--- src/rtl/match_score_engine.sv ---
// Point/set/match scoreboard for a two-team rally-scored match.
// Tracks points, sets, serve, and the set/match win sequencing.
module match_score_engine #(
  parameter int unsigned PTS_SET     = 25,
  parameter int unsigned PTS_TIE     = 15,
  parameter int unsigned SETS_TO_WIN = 3,
  parameter int unsigned MIN_LEAD    = 2,
  parameter int unsigned PNT_W       = 6,
  parameter int unsigned SET_W       = 2
) (
  input  logic             iCLK,
  input  logic             iRST_N,
  input  logic [1:0]       pnt_inc,
  input  logic [1:0]       pnt_dec,
  input  logic             new_match,
  output logic [PNT_W-1:0] pnt1,
  output logic [PNT_W-1:0] pnt2,
  output logic [SET_W-1:0] set1,
  output logic [SET_W-1:0] set2,
  output logic [2:0]       set_num,
  output logic             serve,
  output logic             set_won,
  output logic             set_winner,
  output logic             match_over,
  output logic             match_winner,
  output logic             conflict
);

  localparam int unsigned PNT_MAX = (1 << PNT_W) - 1;

  typedef enum logic [1:0] {StPlay, StSetEnd, StMatchEnd} state_e;

  state_e           st_q, st_d;
  logic [PNT_W-1:0] pnt1_q, pnt1_d, pnt2_q, pnt2_d;
  logic [SET_W-1:0] set1_q, set1_d, set2_q, set2_d;
  logic [2:0]       set_num_q, set_num_d;
  logic             serve_q, serve_d;
  logic             winner_q, winner_d;
  logic             conflict_q, conflict_d;

  logic [3:0]       req;
  logic             multi;
  int unsigned      target;
  logic [PNT_W-1:0] inc1, inc2;
  logic             win1, win2;
  logic [SET_W-1:0] winner_sets;

  assign req   = {pnt_dec, pnt_inc};
  assign multi = (req & (req - 4'd1)) != 4'd0;

  assign target = (32'(set1_q) == SETS_TO_WIN - 1 && 32'(set2_q) == SETS_TO_WIN - 1) ?
                  PTS_TIE : PTS_SET;

  // Saturating increments; the win test is made on the post-increment value.
  assign inc1 = (pnt1_q == PNT_W'(PNT_MAX)) ? pnt1_q : pnt1_q + 1'b1;
  assign inc2 = (pnt2_q == PNT_W'(PNT_MAX)) ? pnt2_q : pnt2_q + 1'b1;
  assign win1 = (32'(inc1) >= target) && (32'(inc1) >= 32'(pnt2_q) + MIN_LEAD);
  assign win2 = (32'(inc2) >= target) && (32'(inc2) >= 32'(pnt1_q) + MIN_LEAD);

  assign winner_sets = winner_q ? set2_q : set1_q;

  always_ff @(posedge iCLK) begin
    if (!iRST_N) begin
      st_q       <= StPlay;
      pnt1_q     <= '0;
      pnt2_q     <= '0;
      set1_q     <= '0;
      set2_q     <= '0;
      set_num_q  <= 3'd1;
      serve_q    <= 1'b0;
      winner_q   <= 1'b0;
      conflict_q <= 1'b0;
    end else begin
      st_q       <= st_d;
      pnt1_q     <= pnt1_d;
      pnt2_q     <= pnt2_d;
      set1_q     <= set1_d;
      set2_q     <= set2_d;
      set_num_q  <= set_num_d;
      serve_q    <= serve_d;
      winner_q   <= winner_d;
      conflict_q <= conflict_d;
    end
  end

  always_comb begin
    st_d       = st_q;
    pnt1_d     = pnt1_q;
    pnt2_d     = pnt2_q;
    set1_d     = set1_q;
    set2_d     = set2_q;
    set_num_d  = set_num_q;
    serve_d    = serve_q;
    winner_d   = winner_q;
    conflict_d = 1'b0;
    unique case (st_q)
      StPlay: begin
        if (multi) begin
          conflict_d = 1'b1;
        end else begin
          case (req)
            4'b0001: begin
              pnt1_d  = inc1;
              serve_d = 1'b0;
              if (win1) begin
                set1_d   = set1_q + 1'b1;
                winner_d = 1'b0;
                st_d     = StSetEnd;
              end
            end
            4'b0010: begin
              pnt2_d  = inc2;
              serve_d = 1'b1;
              if (win2) begin
                set2_d   = set2_q + 1'b1;
                winner_d = 1'b1;
                st_d     = StSetEnd;
              end
            end
            4'b0100: if (pnt1_q != '0) pnt1_d = pnt1_q - 1'b1;
            4'b1000: if (pnt2_q != '0) pnt2_d = pnt2_q - 1'b1;
            default: ;
          endcase
        end
      end
      StSetEnd: begin
        if (winner_sets == SET_W'(SETS_TO_WIN)) begin
          st_d = StMatchEnd;
        end else begin
          pnt1_d    = '0;
          pnt2_d    = '0;
          set_num_d = set_num_q + 3'd1;
          st_d      = StPlay;
        end
      end
      StMatchEnd: ;
      default: st_d = StPlay;
    endcase
    if (new_match) begin
      st_d       = StPlay;
      pnt1_d     = '0;
      pnt2_d     = '0;
      set1_d     = '0;
      set2_d     = '0;
      set_num_d  = 3'd1;
      serve_d    = 1'b0;
      winner_d   = 1'b0;
      conflict_d = 1'b0;
    end
  end

  always_comb begin
    pnt1         = pnt1_q;
    pnt2         = pnt2_q;
    set1         = set1_q;
    set2         = set2_q;
    set_num      = set_num_q;
    serve        = serve_q;
    set_won      = (st_q == StSetEnd);
    set_winner   = (st_q == StSetEnd) & winner_q;
    match_over   = (st_q == StMatchEnd);
    match_winner = (st_q == StMatchEnd) & winner_q;
    conflict     = conflict_q;
  end

endmodule

--- config.mk ---
export PLATFORM = asap7
export DESIGN_NAME = match_score_engine
export DESIGN_NICKNAME = d
export VERILOG_FILES = /design/src/rtl/match_score_engine.sv
export SDC_FILE = /design/constraint.sdc
export NUM_CORES = 1
export LEC_CHECK = 0
export BUFFER_PORTS_ARGS = -buffer_cell BUFx4_ASAP7_75t_R
export CORE_ASPECT_RATIO = 0.6
export CORE_MARGIN = 2
export CORE_UTILIZATION = 35
export CORNER = BC
export CTS_BUF_LIST = BUFx4_ASAP7_75t_R BUFx8_ASAP7_75t_R BUFx16f_ASAP7_75t_R
export DETAILED_ROUTE_END_ITERATION = 12
export PLACE_DENSITY = 0.65
export SYNTH_ARGS = -nofsm -noshare
export SYNTH_HDL_FRONTEND = slang
export SYNTH_SLANG_ARGS = --single-unit
--- constraint.sdc ---
# times in ps, capacitances in fF
create_clock -name iCLK -period 260 [get_ports iCLK]
set_clock_uncertainty 15 [all_clocks]
set_input_delay 39 -clock iCLK [delete_from_list [all_inputs] [get_ports iCLK]]
set_output_delay 39 -clock iCLK [all_outputs]
set_load 5 [all_outputs]
* Word level (Yosys, flattened, before mapping) *
Index checks and enable logic that the tools add are counted.

cells by class
  $add $sub $neg = 10
  reductions and logical operators = 19
  eq/ne operators = 22
  mux-type cells = 24
  bitwise operators = 8
  order comparisons = 4

operators with widths
  operator             count
  $pmux 6 s2           4
  $mux 6               7
  $reduce_and 5->1     4
  $add 6x2->7 const B  2
  $ge 6x7->1           2
  $add 6x1->6 const B  2
  $eq 6x6->1 const B   2
  $ge 6x5->1           2
  $ne 3x3->1 const B   4
  $reduce_bool 6->1    2
  $sub 6x1->6 const B  2
  $mux 2               5
  $eq 2x2->1 const B   4
  $ne 2x2->1 const B   4
  $reduce_and 4->1     2
  $ne 3x1->1 const B   2
  $pmux 2 s3           1
  $mux 5               1
  $not 1->1            5
  $add 2x1->2 const B  2
  $and 4x4->4          1
  $eq 4x1->1 const B   1
  $eq 4x2->1 const B   1
  $eq 4x3->1 const B   1
  other kinds (17)     24

storage, ports and cells
  word-level logic and storage cells = 96
  bits of input ports = 7
  bits in registers = 24
  output and inout port bits = 25

* Depth between registers and ports, before layout *
Gate-level depths: netlist (run 1).

  depth in word-level cells = 9
  gate-level depth with buffers = 9
  depth with buffers taken out = 8

* Worst setup path after synthesis (run 1) *
OpenSTA, ideal clock, no wires.

  path kind = reg2reg
  start point = reg pnt1_q[0] (netlist: pnt1[0])
  end point = reg set1_q[0] (netlist: set1[0])
  clock period less this slack = 265.6 ps
  stages on the path, launching flop included = 10
  required time = 231.1 ps
  path buffers = 2
  setup time = 13.9 ps
  data arrival time = 236.7 ps
  slack = -5.6 ps
  cells stage by stage = DFFHQNx1 BUFx6f OR4x1 OR3x2 AO21x1 OA211x2 AO32x1 BUFx6f OR4x1 NAND3x1

on the way
  longest elaborated chain between the ends = 5
  elaborated cells between the ends (all ways) = 7
  those cells by class = add/sub (1); order compare (2); eq/ne (1); mux (1); reduce/logical (2)

RTL lines
  element                                           line  RTL
  from (decl)                                       34    logic [PNT_W-1:0] pnt1_q, pnt1_d, pnt2_q, pnt2_d;
  from (signal assigned)                            75    pnt1_q <= pnt1_d;
  $add 6x1->6 / $eq 6x6->1 (equally long branches)  55    assign inc1 = (pnt1_q == PNT_W'(PNT_MAX)) ? pnt1_q : pnt1_q + 1'b1;
  $mux 6 *                                          55
  $ge 6x7->1 / $ge 6x5->1 (equally long branches)   57    assign win1 = (32'(inc1) >= target) && (32'(inc1) >= 32'(pnt2_q) + MIN_LEAD);
  $logic_and 1x1->1 *                               57
  $reduce_and 4->1 (no line) *                      -
  to (signal assigned)                              77    set1_q <= set1_d;
  to (decl)                                         35    logic [SET_W-1:0] set1_q, set1_d, set2_q, set2_d;

Every way passes the cells marked *; elsewhere a longest branch is shown, timed or not.
A chain may end at the register's enable or synchronous reset.

* Final worst setup path (run 1) *
  start point = reg pnt1_q[2] (netlist: pnt1[2])
  end point = reg set1_q[0] (netlist: set1[0])

Same word-level chain as after synthesis.

==> run metrics, run 1 <==
Via Count 2,988; Final Hold Fails 0; CTS Root Cell BUFx4; DIE HEIGHT about 12 um; Mapped Cells approximately 300; sequential element share of the synthesized area 0.208; buffer levels on the longest clock path 2; mean routed wirelength per cell between 2 and 2.5 um; largest family of logic cells by synthesized area simple AND/OR/NAND/NOR gates; starting density of the core 0.367; Residual DRC 0; Worst EP arrival 269 ps; DR top layer M5; H-tree levels 1; routed wire length 852 um; Core Rows 27; TNS Setup 0 ps; Max stage delay on crit path 48 ps; maximum vdd ir drop between 1500 and 2000 uV; worst-path cell chain OR4x1 > OR3x2 > AO21x1 > OA211x2 > AO32x2 > OR4x1 > NAND3x1; TritonCTS clock tree built; Worst setup SP type register; xor/xnor share of the synthesized area 0.0238; status complete, no violations; area grow syn2layout 19.6%; largest net degree at the start of global routing 23; delay-heaviest family, CP simple AND/OR/NAND/NOR gates; n_diodes 0; #FFs+latches synth 24; CTS Buf Count 3; Yosys top cell area share 0.208; Placement Setup Slack 5.42 ps; worst slew pin tran approximately 66 ps; total grt overflow 0; global placer's final weighted congestion ~0.56; critical path class register to register; worst skew pair latency a little over 40 ps; most frequent CP cell OR4x1; share of cells above drive strength 1 0.431; critical path's slowest cell DFFHQNx1; HP Class input pin to register; Worst Setup End Kind register; unrepaired setup endpoints after global routing no; # IOs 32; hold_ws around 12 ps; M3 WL post-DR 336 um; Clk pin slew, worst setup/hold paths about 19 ps; Layout Nets roughly 360; Critical Path Stages 7; min cycle time layout between 200 and 300 ps; Design Power ~240 uW; syn avg cell area ~0.11 sq um; Worst Path Max Fanout 6; vias in the first global route ~2,500; Pleak approximately 31 nW; final period utilization 0.972; total core area 91.7 sq um; # fillers 477; Compound-Gate Fraction of Synth Area 0.316; DRT Pass-1 Iters 3; Via density 7.40; HPWL after detailed placement just under 700 um; PortBufs 31; YS warnings 1; MaxCap Viol Count 0; R2R cell count 7; Required @ worst endpoint between 200 and 300 ps; worst setup margin about 7.3 ps; simple-gate share of the synthesized area 0.354; final setup violation count 0; M4 WL between 100 and 150 um; worst rel slew slack 0.794; Total GRT Usage 0.0515; Slew Viols, Final 0; Antenna Nets Post-Route 0; syn nets between 300 and 400; first-pass GRT wire length 1.30 mm; Pwr per Cell Area 6040 nW/um^2; leading post-synthesis cells by cell area DFFHQNx1 21%, OA21x2 8.8%, NOR2x1 6.0%; WP buf/inv 0; post-synthesis adder-cell area fraction 0.00779; die area ~190 sq um; initial DRC count 91; Netlist cell types 38; CTS sink cnt 24; Die Span X 16.7 um; synthesized area 33.7 sq um; WL M2 384 um; Hold Path Depth 3; f_max roughly 4000 MHz; Yosys top cell by area DFFHQNx1
registers in the layout, summed over array words and instances (netlist names):
name	flops
conflict	1
pnt1	6
pnt2	6
serve	1
set1	2
set2	2
set_num	3
st_q	2
winner_q	1
final cells by class:
type / count / area [sq um] / share of cell area
Clock buffer: 3 / 0.306 / 0.00760
Inverter: 31 / 1.39 / 0.0344
Multi-Input combinational cell: 227 / 23.7 / 0.588
Sequential cell: 24 / 7.03 / 0.174
Tap cell: 54 / 1.57 / 0.0391
Timing Repair Buffer: 65 / 6.31 / 0.157
logic make-up after synthesis:
kind of cell / count (synthesis)
simple gates: 127
compound gates: 93
buf+inv: 51
flops: 24
xor+xnor: 5
fa+ha+maj: 2
where the power goes:
part | internal, mW | switching, mW | total, mW
clock network | 0.0281 | 0.0430 | 0.0710
logic | 0.0139 | 0.0186 | 0.0325
registers | 0.139 | 0.000547 | 0.140
metal layers:
layer  GRT usage  up-vias
M1             -     1163
M2         0.135     1586
M3        0.0818      216
M4        0.0279       23
M5       0.00698        0
M6             0        0
M7             0        -
cell usage after synthesis:
master    count
AND2x2       19
AND3x1       20
AND4x1        5
AND4x2        1
AND5x1        1
AO211x2       1
AO21x1       19
AO221x1       6
AO31x2        1
AO32x1        3
AOI211x1      1
AOI21x1       7
AOI221x1      2
AOI22x1       4
BUFx2        15
BUFx3         2
BUFx4f        1
BUFx6f        2
DFFHQNx1     24
INVx1        30
INVx2         1
MAJx2         2
NAND2x1      22
NAND3x1       2
NOR2x1       23
NOR3x1        4
OA211x2      10
OA21x2       29
OAI21x1       9
OAI22x1       1
OR2x2         7
OR3x1        11
OR3x2         1
OR3x4         1
OR4x1         7
OR5x1         3
XNOR2x2       4
XOR2x2        1
metrics by stage:
step            util  std cells  instance area, sq um
2_1_floorplan      -        302                  33.7
5_1_grt        0.439        404                  40.3
3_5_place_dp   0.434        400                  39.8
6_report       0.439        404                  40.3
4_1_cts        0.438        403                  40.1
3_3_place_gp   0.434        400                  39.8
worst paths after layout:
| kind | start | endpoint | slack, ps |
|---|---|---|---|
| max | pnt1[2]$_SDFFE_PP0P_ | set1[0]$_SDFFE_PP0P_ | 7 |
| min | iRST_N | set2[1]$_SDFFE_PP0P_ | 12 |
| max reg2reg | pnt1[2]$_SDFFE_PP0P_ | set1[0]$_SDFFE_PP0P_ | 7 |
| min reg2reg | set_num[2]$_SDFFE_PP0P_ | set_num[2]$_SDFFE_PP0P_ | 34 |
repair_timing:
action,4_1_cts,5_1_grt
endpoints found under the setup margin,0,1
setup buffers,0,1
gates resized for setup,0,4
hold buffers,0,0
tightest hold or removal path, cell delays in order:
cell    delay [ps]
BUFx4           17
AND3x1          11
AO21x1          13
cell usage in the layout (no fill, tap or decap), types with 3 or more instances in the layout:
cell type | netlist | layout
AND2x2 | 19 | 19
AND3x1 | 20 | 20
AND4x1 | 5 | 5
AO21x1 | 19 | 18
AO221x1 | 6 | 6
AOI21x1 | 7 | 7
AOI22x1 | 4 | 4
BUFx3 | 2 | 31
BUFx4 | 0 | 34
BUFx6f | 2 | 3
DFFHQNx1 | 24 | 22
INVx1 | 30 | 29
NAND2x1 | 22 | 22
NOR2x1 | 23 | 23
NOR3x1 | 4 | 4
OA211x2 | 10 | 10
OA21x2 | 29 | 29
OAI21x1 | 9 | 9
OR2x2 | 7 | 7
OR3x1 | 11 | 11
OR4x1 | 7 | 7
OR5x1 | 3 | 3
XNOR2x2 | 4 | 4
Note: power is estimated with default switching activity, not from simulation.
==> run 2: changes to the inputs <==
--- a/config.mk
+++ b/config.mk
@@ -12,6 +12,8 @@
 export CORNER = BC
 export CTS_BUF_LIST = BUFx4_ASAP7_75t_R BUFx8_ASAP7_75t_R BUFx16f_ASAP7_75t_R
 export DETAILED_ROUTE_END_ITERATION = 12
+export GPL_TIMING_DRIVEN = 0
+export MAX_ROUTING_LAYER = M5
 export PLACE_DENSITY = 0.65
 export SYNTH_ARGS = -nofsm -noshare
 export SYNTH_HDL_FRONTEND = slang
==> run 2 against run 1 <==
The run now ends with setup timing unresolved. Clock-buffer cell count stayed put. Die area stayed put. Sequential cell count stayed put. Sequential power hardly changed. Final cell count stayed put. Cell area is 0.11% higher. Worst setup slack worse by 12 ps. Clock power is 11% higher. Non-clock buffer count is 1 lower. First-iteration DRC count is 46% lower. Critical path type unchanged.
==> run metrics, run 2 (same netlist as run 1, synthesis figures left out) <==
area grow syn2layout 19.7%; commonest non-fill, non-tap cell in the layout BUFx4; DRT Pass-1 Iters 4; Final Hold Fails 0; mean routed wirelength per cell approximately 2.1 um; DP Cell Count a little under 400; final setup violation count 4; Final Instance Area ~40 sq um; TNS Setup -14.2 ps; worst setup margin -4.81 ps; Layout Nets 358; DIE HEIGHT ~12 um; Post-CTS Hold Fix Bufs 0; initial DRC count 49; Worst EP arrival around 280 ps; PortBufs 31; Worst Setup End Kind register; hold_ws roughly 12 ps; Worst Min Path Start iRST_N; CTS Buf Count 3; maximum vdd ir drop approximately 2200 uV; HPWL after detailed placement between 600 and 700 um; Clk pin slew, worst setup/hold paths between 20 and 25 ps; total core area between 90 and 100 sq um; die area between 150 and 200 sq um; Design Power roughly 250 uW; global placer's final weighted congestion 0.662; Via density 7.45; Core Util, Final 0.440; Hold Path Depth 3; worst skew pair latency between 40 and 50 ps; Worst Path Max Fanout 6; Antenna Nets Post-Route 0; M4 WL approximately 110 um; Pwr per Cell Area roughly 6200 nW/um^2; CTS sink cnt 24; f_max roughly 3800 MHz; buffer levels on the longest clock path 2; worst rel slew slack 0.829; vias in the first global route 2,533; H-tree levels 1; Placed Area 38.4 sq um; routed wire length 866 um; # fillers approximately 480; non-filler cells, final 404; min cycle time layout between 200 and 300 ps; Worst setup SP type register; Via Count about 3,000; worst slew pin tran between 50 and 60 ps; status complete, but fails checks; Total GRT Usage 0.0678; first-pass GRT wire length about 1.3 mm; HP Class input pin to register; WHS Endpoint set2[1]$_SDFFE_PP0P_; Die Span X roughly 17 um; # IOs 32; final period utilization 1.02; Core Rows 27; M3 WL post-DR 350 um; unrepaired setup endpoints after global routing yes; RR Startpoint pnt1[0]$_SDFFE_PP0P_; Required @ worst endpoint roughly 280 ps; R2R cell count 9; total grt overflow 0; reg-to-reg endpoint set1[0]$_SDFFE_PP0P_; MaxCap Viol Count 0; most frequent cells in the layout 34 x BUFx4, 29 x INVx1, 29 x OA21x2, 23 x NOR2x1, 22 x DFFHQNx1; largest net degree at the start of global routing 15; Slew Viols, Final 0; share of cells above drive strength 1 0.434; critical path class register to register; Placement Setup Slack -13.9 ps; WL M2 382 um; n_diodes 0; TritonCTS clock tree built; failing checks setup timing; Residual DRC 0; r2r setup slk -5 ps; starting density of the core 0.367; Pleak around 31 nW; CTS Root Cell BUFx4
run 2: how the worst max path moves through the flow:
| stage | from | end | slack [ps] |
|---|---|---|---|
| finish | pnt1[0]$_SDFFE_PP0P_ | set1[0]$_SDFFE_PP0P_ | -5 |
| global route | pnt1[0]$_SDFFE_PP0P_ | set1[0]$_SDFFE_PP0P_ | -10 |
| CTS | pnt1[0]$_SDFFE_PP0P_ | set1[0]$_SDFFE_PP0P_ | -6 |
| detailed placement | st_q[0]$_SDFFE_PP0P_ | pnt1[4]$_SDFFE_PP0P_ | -14 |
| global placement | st_q[0]$_SDFFE_PP0P_ | pnt1[4]$_SDFFE_PP0P_ | -14 |
| floorplan | pnt1[0]$_SDFFE_PP0P_ | set1[0]$_SDFFE_PP0P_ | 0.5 |
run 2: area by class of cell:
class                   count  area [sq um]  share of cell area
clock inverters             1        0.0729             0.00181
clock buffers               3         0.306             0.00759
flip-flops and latches     24          7.03               0.174
multi-input cells         227          23.7               0.589
repair buffers             45          4.45               0.110
well taps                  54          1.57              0.0390
plain buffers              19          1.78              0.0441
inverters                  31          1.39              0.0343
run 2: report_power, final:
part           switching [mW]  internal, mW  leakage (nW)
clock                  0.0486        0.0301         0.277
sequential           0.000318         0.139          4.01
combinational          0.0192        0.0147          26.5
total                  0.0680         0.184          30.8
run 2: timing repair:
item	CTS	global route
setup buffers	3	11
endpoints found under the setup margin	14	15
pin swaps	1	11
resized for setup	5	7
run 2: worst max-delay path, stage by stage, from the launching register on:
cell,delay (ps)
DFFHQNx1,43
BUFx6f,18
OR4x1,29
OR3x2,30
AO21x1,16
OA211x2,26
AO32x1,26
BUFx6f,14
OR4x1,28
NAND3x1,10
run 2: routing by layer:
| metal | GRT usage | share of wire |
|---|---|---|
| M3 | 0.0837 | 0.40 |
| M5 | 0.00867 | 0.027 |
| M6 | - | 0 |
| M7 | - | 0 |
| M4 | 0.0214 | 0.13 |
| M2 | 0.140 | 0.44 |
==> run 3: changes to the inputs <==
--- a/config.mk
+++ b/config.mk
@@ -6,15 +6,17 @@
 export NUM_CORES = 1
 export LEC_CHECK = 0
 export BUFFER_PORTS_ARGS = -buffer_cell BUFx4_ASAP7_75t_R
+export CELL_PAD_IN_SITES_DETAIL_PLACEMENT = 1
+export CELL_PAD_IN_SITES_GLOBAL_PLACEMENT = 2
 export CORE_ASPECT_RATIO = 0.6
 export CORE_MARGIN = 2
-export CORE_UTILIZATION = 35
+export CORE_UTILIZATION = 33
 export CORNER = BC
 export CTS_BUF_LIST = BUFx4_ASAP7_75t_R BUFx8_ASAP7_75t_R BUFx16f_ASAP7_75t_R
 export DETAILED_ROUTE_END_ITERATION = 12
 export GPL_TIMING_DRIVEN = 0
 export MAX_ROUTING_LAYER = M5
-export PLACE_DENSITY = 0.65
+export PLACE_DENSITY = 0.87
 export SYNTH_ARGS = -nofsm -noshare
 export SYNTH_HDL_FRONTEND = slang
 export SYNTH_SLANG_ARGS = --single-unit
==> constraint.sdc (replaced) <==
# times in ps, capacitances in fF
create_clock -name iCLK -period 260 [get_ports iCLK]
set_clock_uncertainty 15 [all_clocks]
set_input_delay 39 -clock iCLK [delete_from_list [all_inputs] [get_ports iCLK]]
set_output_delay 39 -clock iCLK [all_outputs]
set_load 0.5 [all_outputs]
==> run 3 against run 2 <==
The run still ends with setup timing unresolved. Non-clock buffer count rose by 8. Routed wire length rose by 7.9%. Maximum frequency rose by 1.3%. Sequential share of layout area fell by 0.50 points. Largest cell class unchanged.
==> run metrics, run 3 (same netlist as run 1, synthesis figures left out) <==
status complete, but fails checks; failing checks setup timing; Core Rows 28; combinational share of power 0.127; Final Hold Fails 0; Post-CTS Hold Fix Bufs 0; hold_ws approximately 12 ps; # fillers about 660; total core area between 90 and 100 sq um; switching share of power 0.249; worst slew pin tran between 50 and 60 ps; DIE HEIGHT 11.8 um; CTS sink cnt 24; unrepaired setup endpoints after global routing yes; mean routed wirelength per cell around 2.3 um; Worst EP arrival around 280 ps; Power Internal between 150 and 200 uW; area of the multi-input gates 23.9 sq um; Design Power 266 uW; critical path class register to register; Hold Path Depth 3; Via Count 3,026; DP Cell Count between 300 and 400; Pleak between 30 and 40 nW; Required @ worst endpoint roughly 280 ps; first-pass GRT wire length 1.42 mm; starting density of the core 0.344; non-filler cells, final between 400 and 500; HPWL after detailed placement around 730 um; sequential share of power 0.524; CTS Buf Count 3; Clk pwr share 0.349; die area a little over 200 sq um; f_max approximately 3800 MHz; final setup violation count 2; Clk pin slew, worst setup/hold paths between 20 and 25 ps; maximum vdd ir drop about 2400 uV; Worst Setup End Kind register; commonest non-fill, non-tap cell in the layout BUFx4; vias in the first global route roughly 2,700; most frequent cells in the layout 34 x BUFx4, 29 x INVx1, 29 x OA21x2, 23 x NOR2x1, 22 x DFFHQNx1; Total GRT Usage 0.0721; Layout Nets approximately 370; min cycle time layout approximately 260 ps; buffer levels on the longest clock path 2; n_diodes 0; CTS Root Cell BUFx4; Residual DRC 0; initial DRC count 39; total grt overflow 0; largest net degree at the start of global routing 14; worst setup margin -1.43 ps; final period utilization 1.01; HP Class input pin to register; PortBufs 31; worst skew pair latency 43 ps; MaxCap Viol Count 0; Worst Path Max Fanout 5; Net Sw Power approximately 66 uW; Worst setup SP type register; Pwr per Cell Area between 6000 and 7000 nW/um^2; register cell area after layout roughly 7.0 sq um; worst rel slew slack 0.820; Slew Viols, Final 0; share of cells above drive strength 1 0.453; Core Util, Final 0.424; Final Instance Area roughly 42 sq um; area grow syn2layout 23.2%; Die Span X 17.0 um; Via density around 7.3; Placed Area 38.5 sq um; global placer's final weighted congestion ~0.62; R2R cell count 10; routed wire length just over 900 um; TritonCTS clock tree built; H-tree levels 1; DRT Pass-1 Iters 4; # IOs 32; Antenna Nets Post-Route 0
[run 3: cell count changes in the layout (fill, tap and decap cells not counted), sizes merged]
cell,change
BUF,+9
INV,-1
[run 3: area by class of cell]
cell class,count,share of cell area
plain buffers,19,0.0435
repair buffers,53,0.128
inverters,31,0.0334
flip-flops and latches,24,0.169
clock buffers,4,0.0116
well taps,56,0.0393
multi-input cells,227,0.575
[run 3: critical path, stage by stage, from the launching register on]
cell,delay [ps]
DFFHQNx1,43
BUFx3,17
OR4x1,29
OR3x2,29
AO21x1,16
OA211x2,26
AO32x1,24
BUFx6f,16
BUFx6f,12
OAI21x1,7
OA211x2,20
[run 3: metrics by stage]
step / setup WS (ps) / setup TNS [ps]
2_1_floorplan: 1.03 / 0
3_3_place_gp: -33.0 / -334
3_5_place_dp: -33.7 / -358
4_1_cts: -3.51 / -5.16
5_1_grt: -6.48 / -17.3
6_report: -1.43 / -2.81
[run 3: path summary, 6_finish.rpt]
check / startpoint / end / slack (ps)
setup / recovery: pnt1[3]$_SDFFE_PP0P_ / winner_q$_SDFFE_PP0P_ / -1
hold / removal: iRST_N / set2[1]$_SDFFE_PP0P_ / 12
setup reg to reg: pnt1[3]$_SDFFE_PP0P_ / winner_q$_SDFFE_PP0P_ / -1
hold reg to reg: set_num[2]$_SDFFE_PP0P_ / set_num[2]$_SDFFE_PP0P_ / 34
[run 3: metal layers]
layer | global-route usage | wire length (um) | up-vias
M1 | - | - | 1178
M2 | 0.147 | 429 | 1659
M3 | 0.0924 | 381 | 171
M4 | 0.0220 | 97 | 18
M5 | 0.00827 | 24 | 0
M6 | - | 0 | 0
M7 | - | 0 | -
[run 3: power by group through the flow]
stage	registers, mW	clock network [mW]	logic, mW
floorplan	0.145	0	0.0222
global placement	0.145	0	0.0316
detailed placement	0.145	0	0.0318
CTS	0.139	0.0947	0.0332
global route	0.139	0.0982	0.0353
finish	0.139	0.0929	0.0337
[run 3: repair_timing]
item	in CTS	in global routing
cloned	0	0
pin swaps	9	10
gates resized for setup	9	9
setup buffers	14	8
setup endpoints to repair	17	17
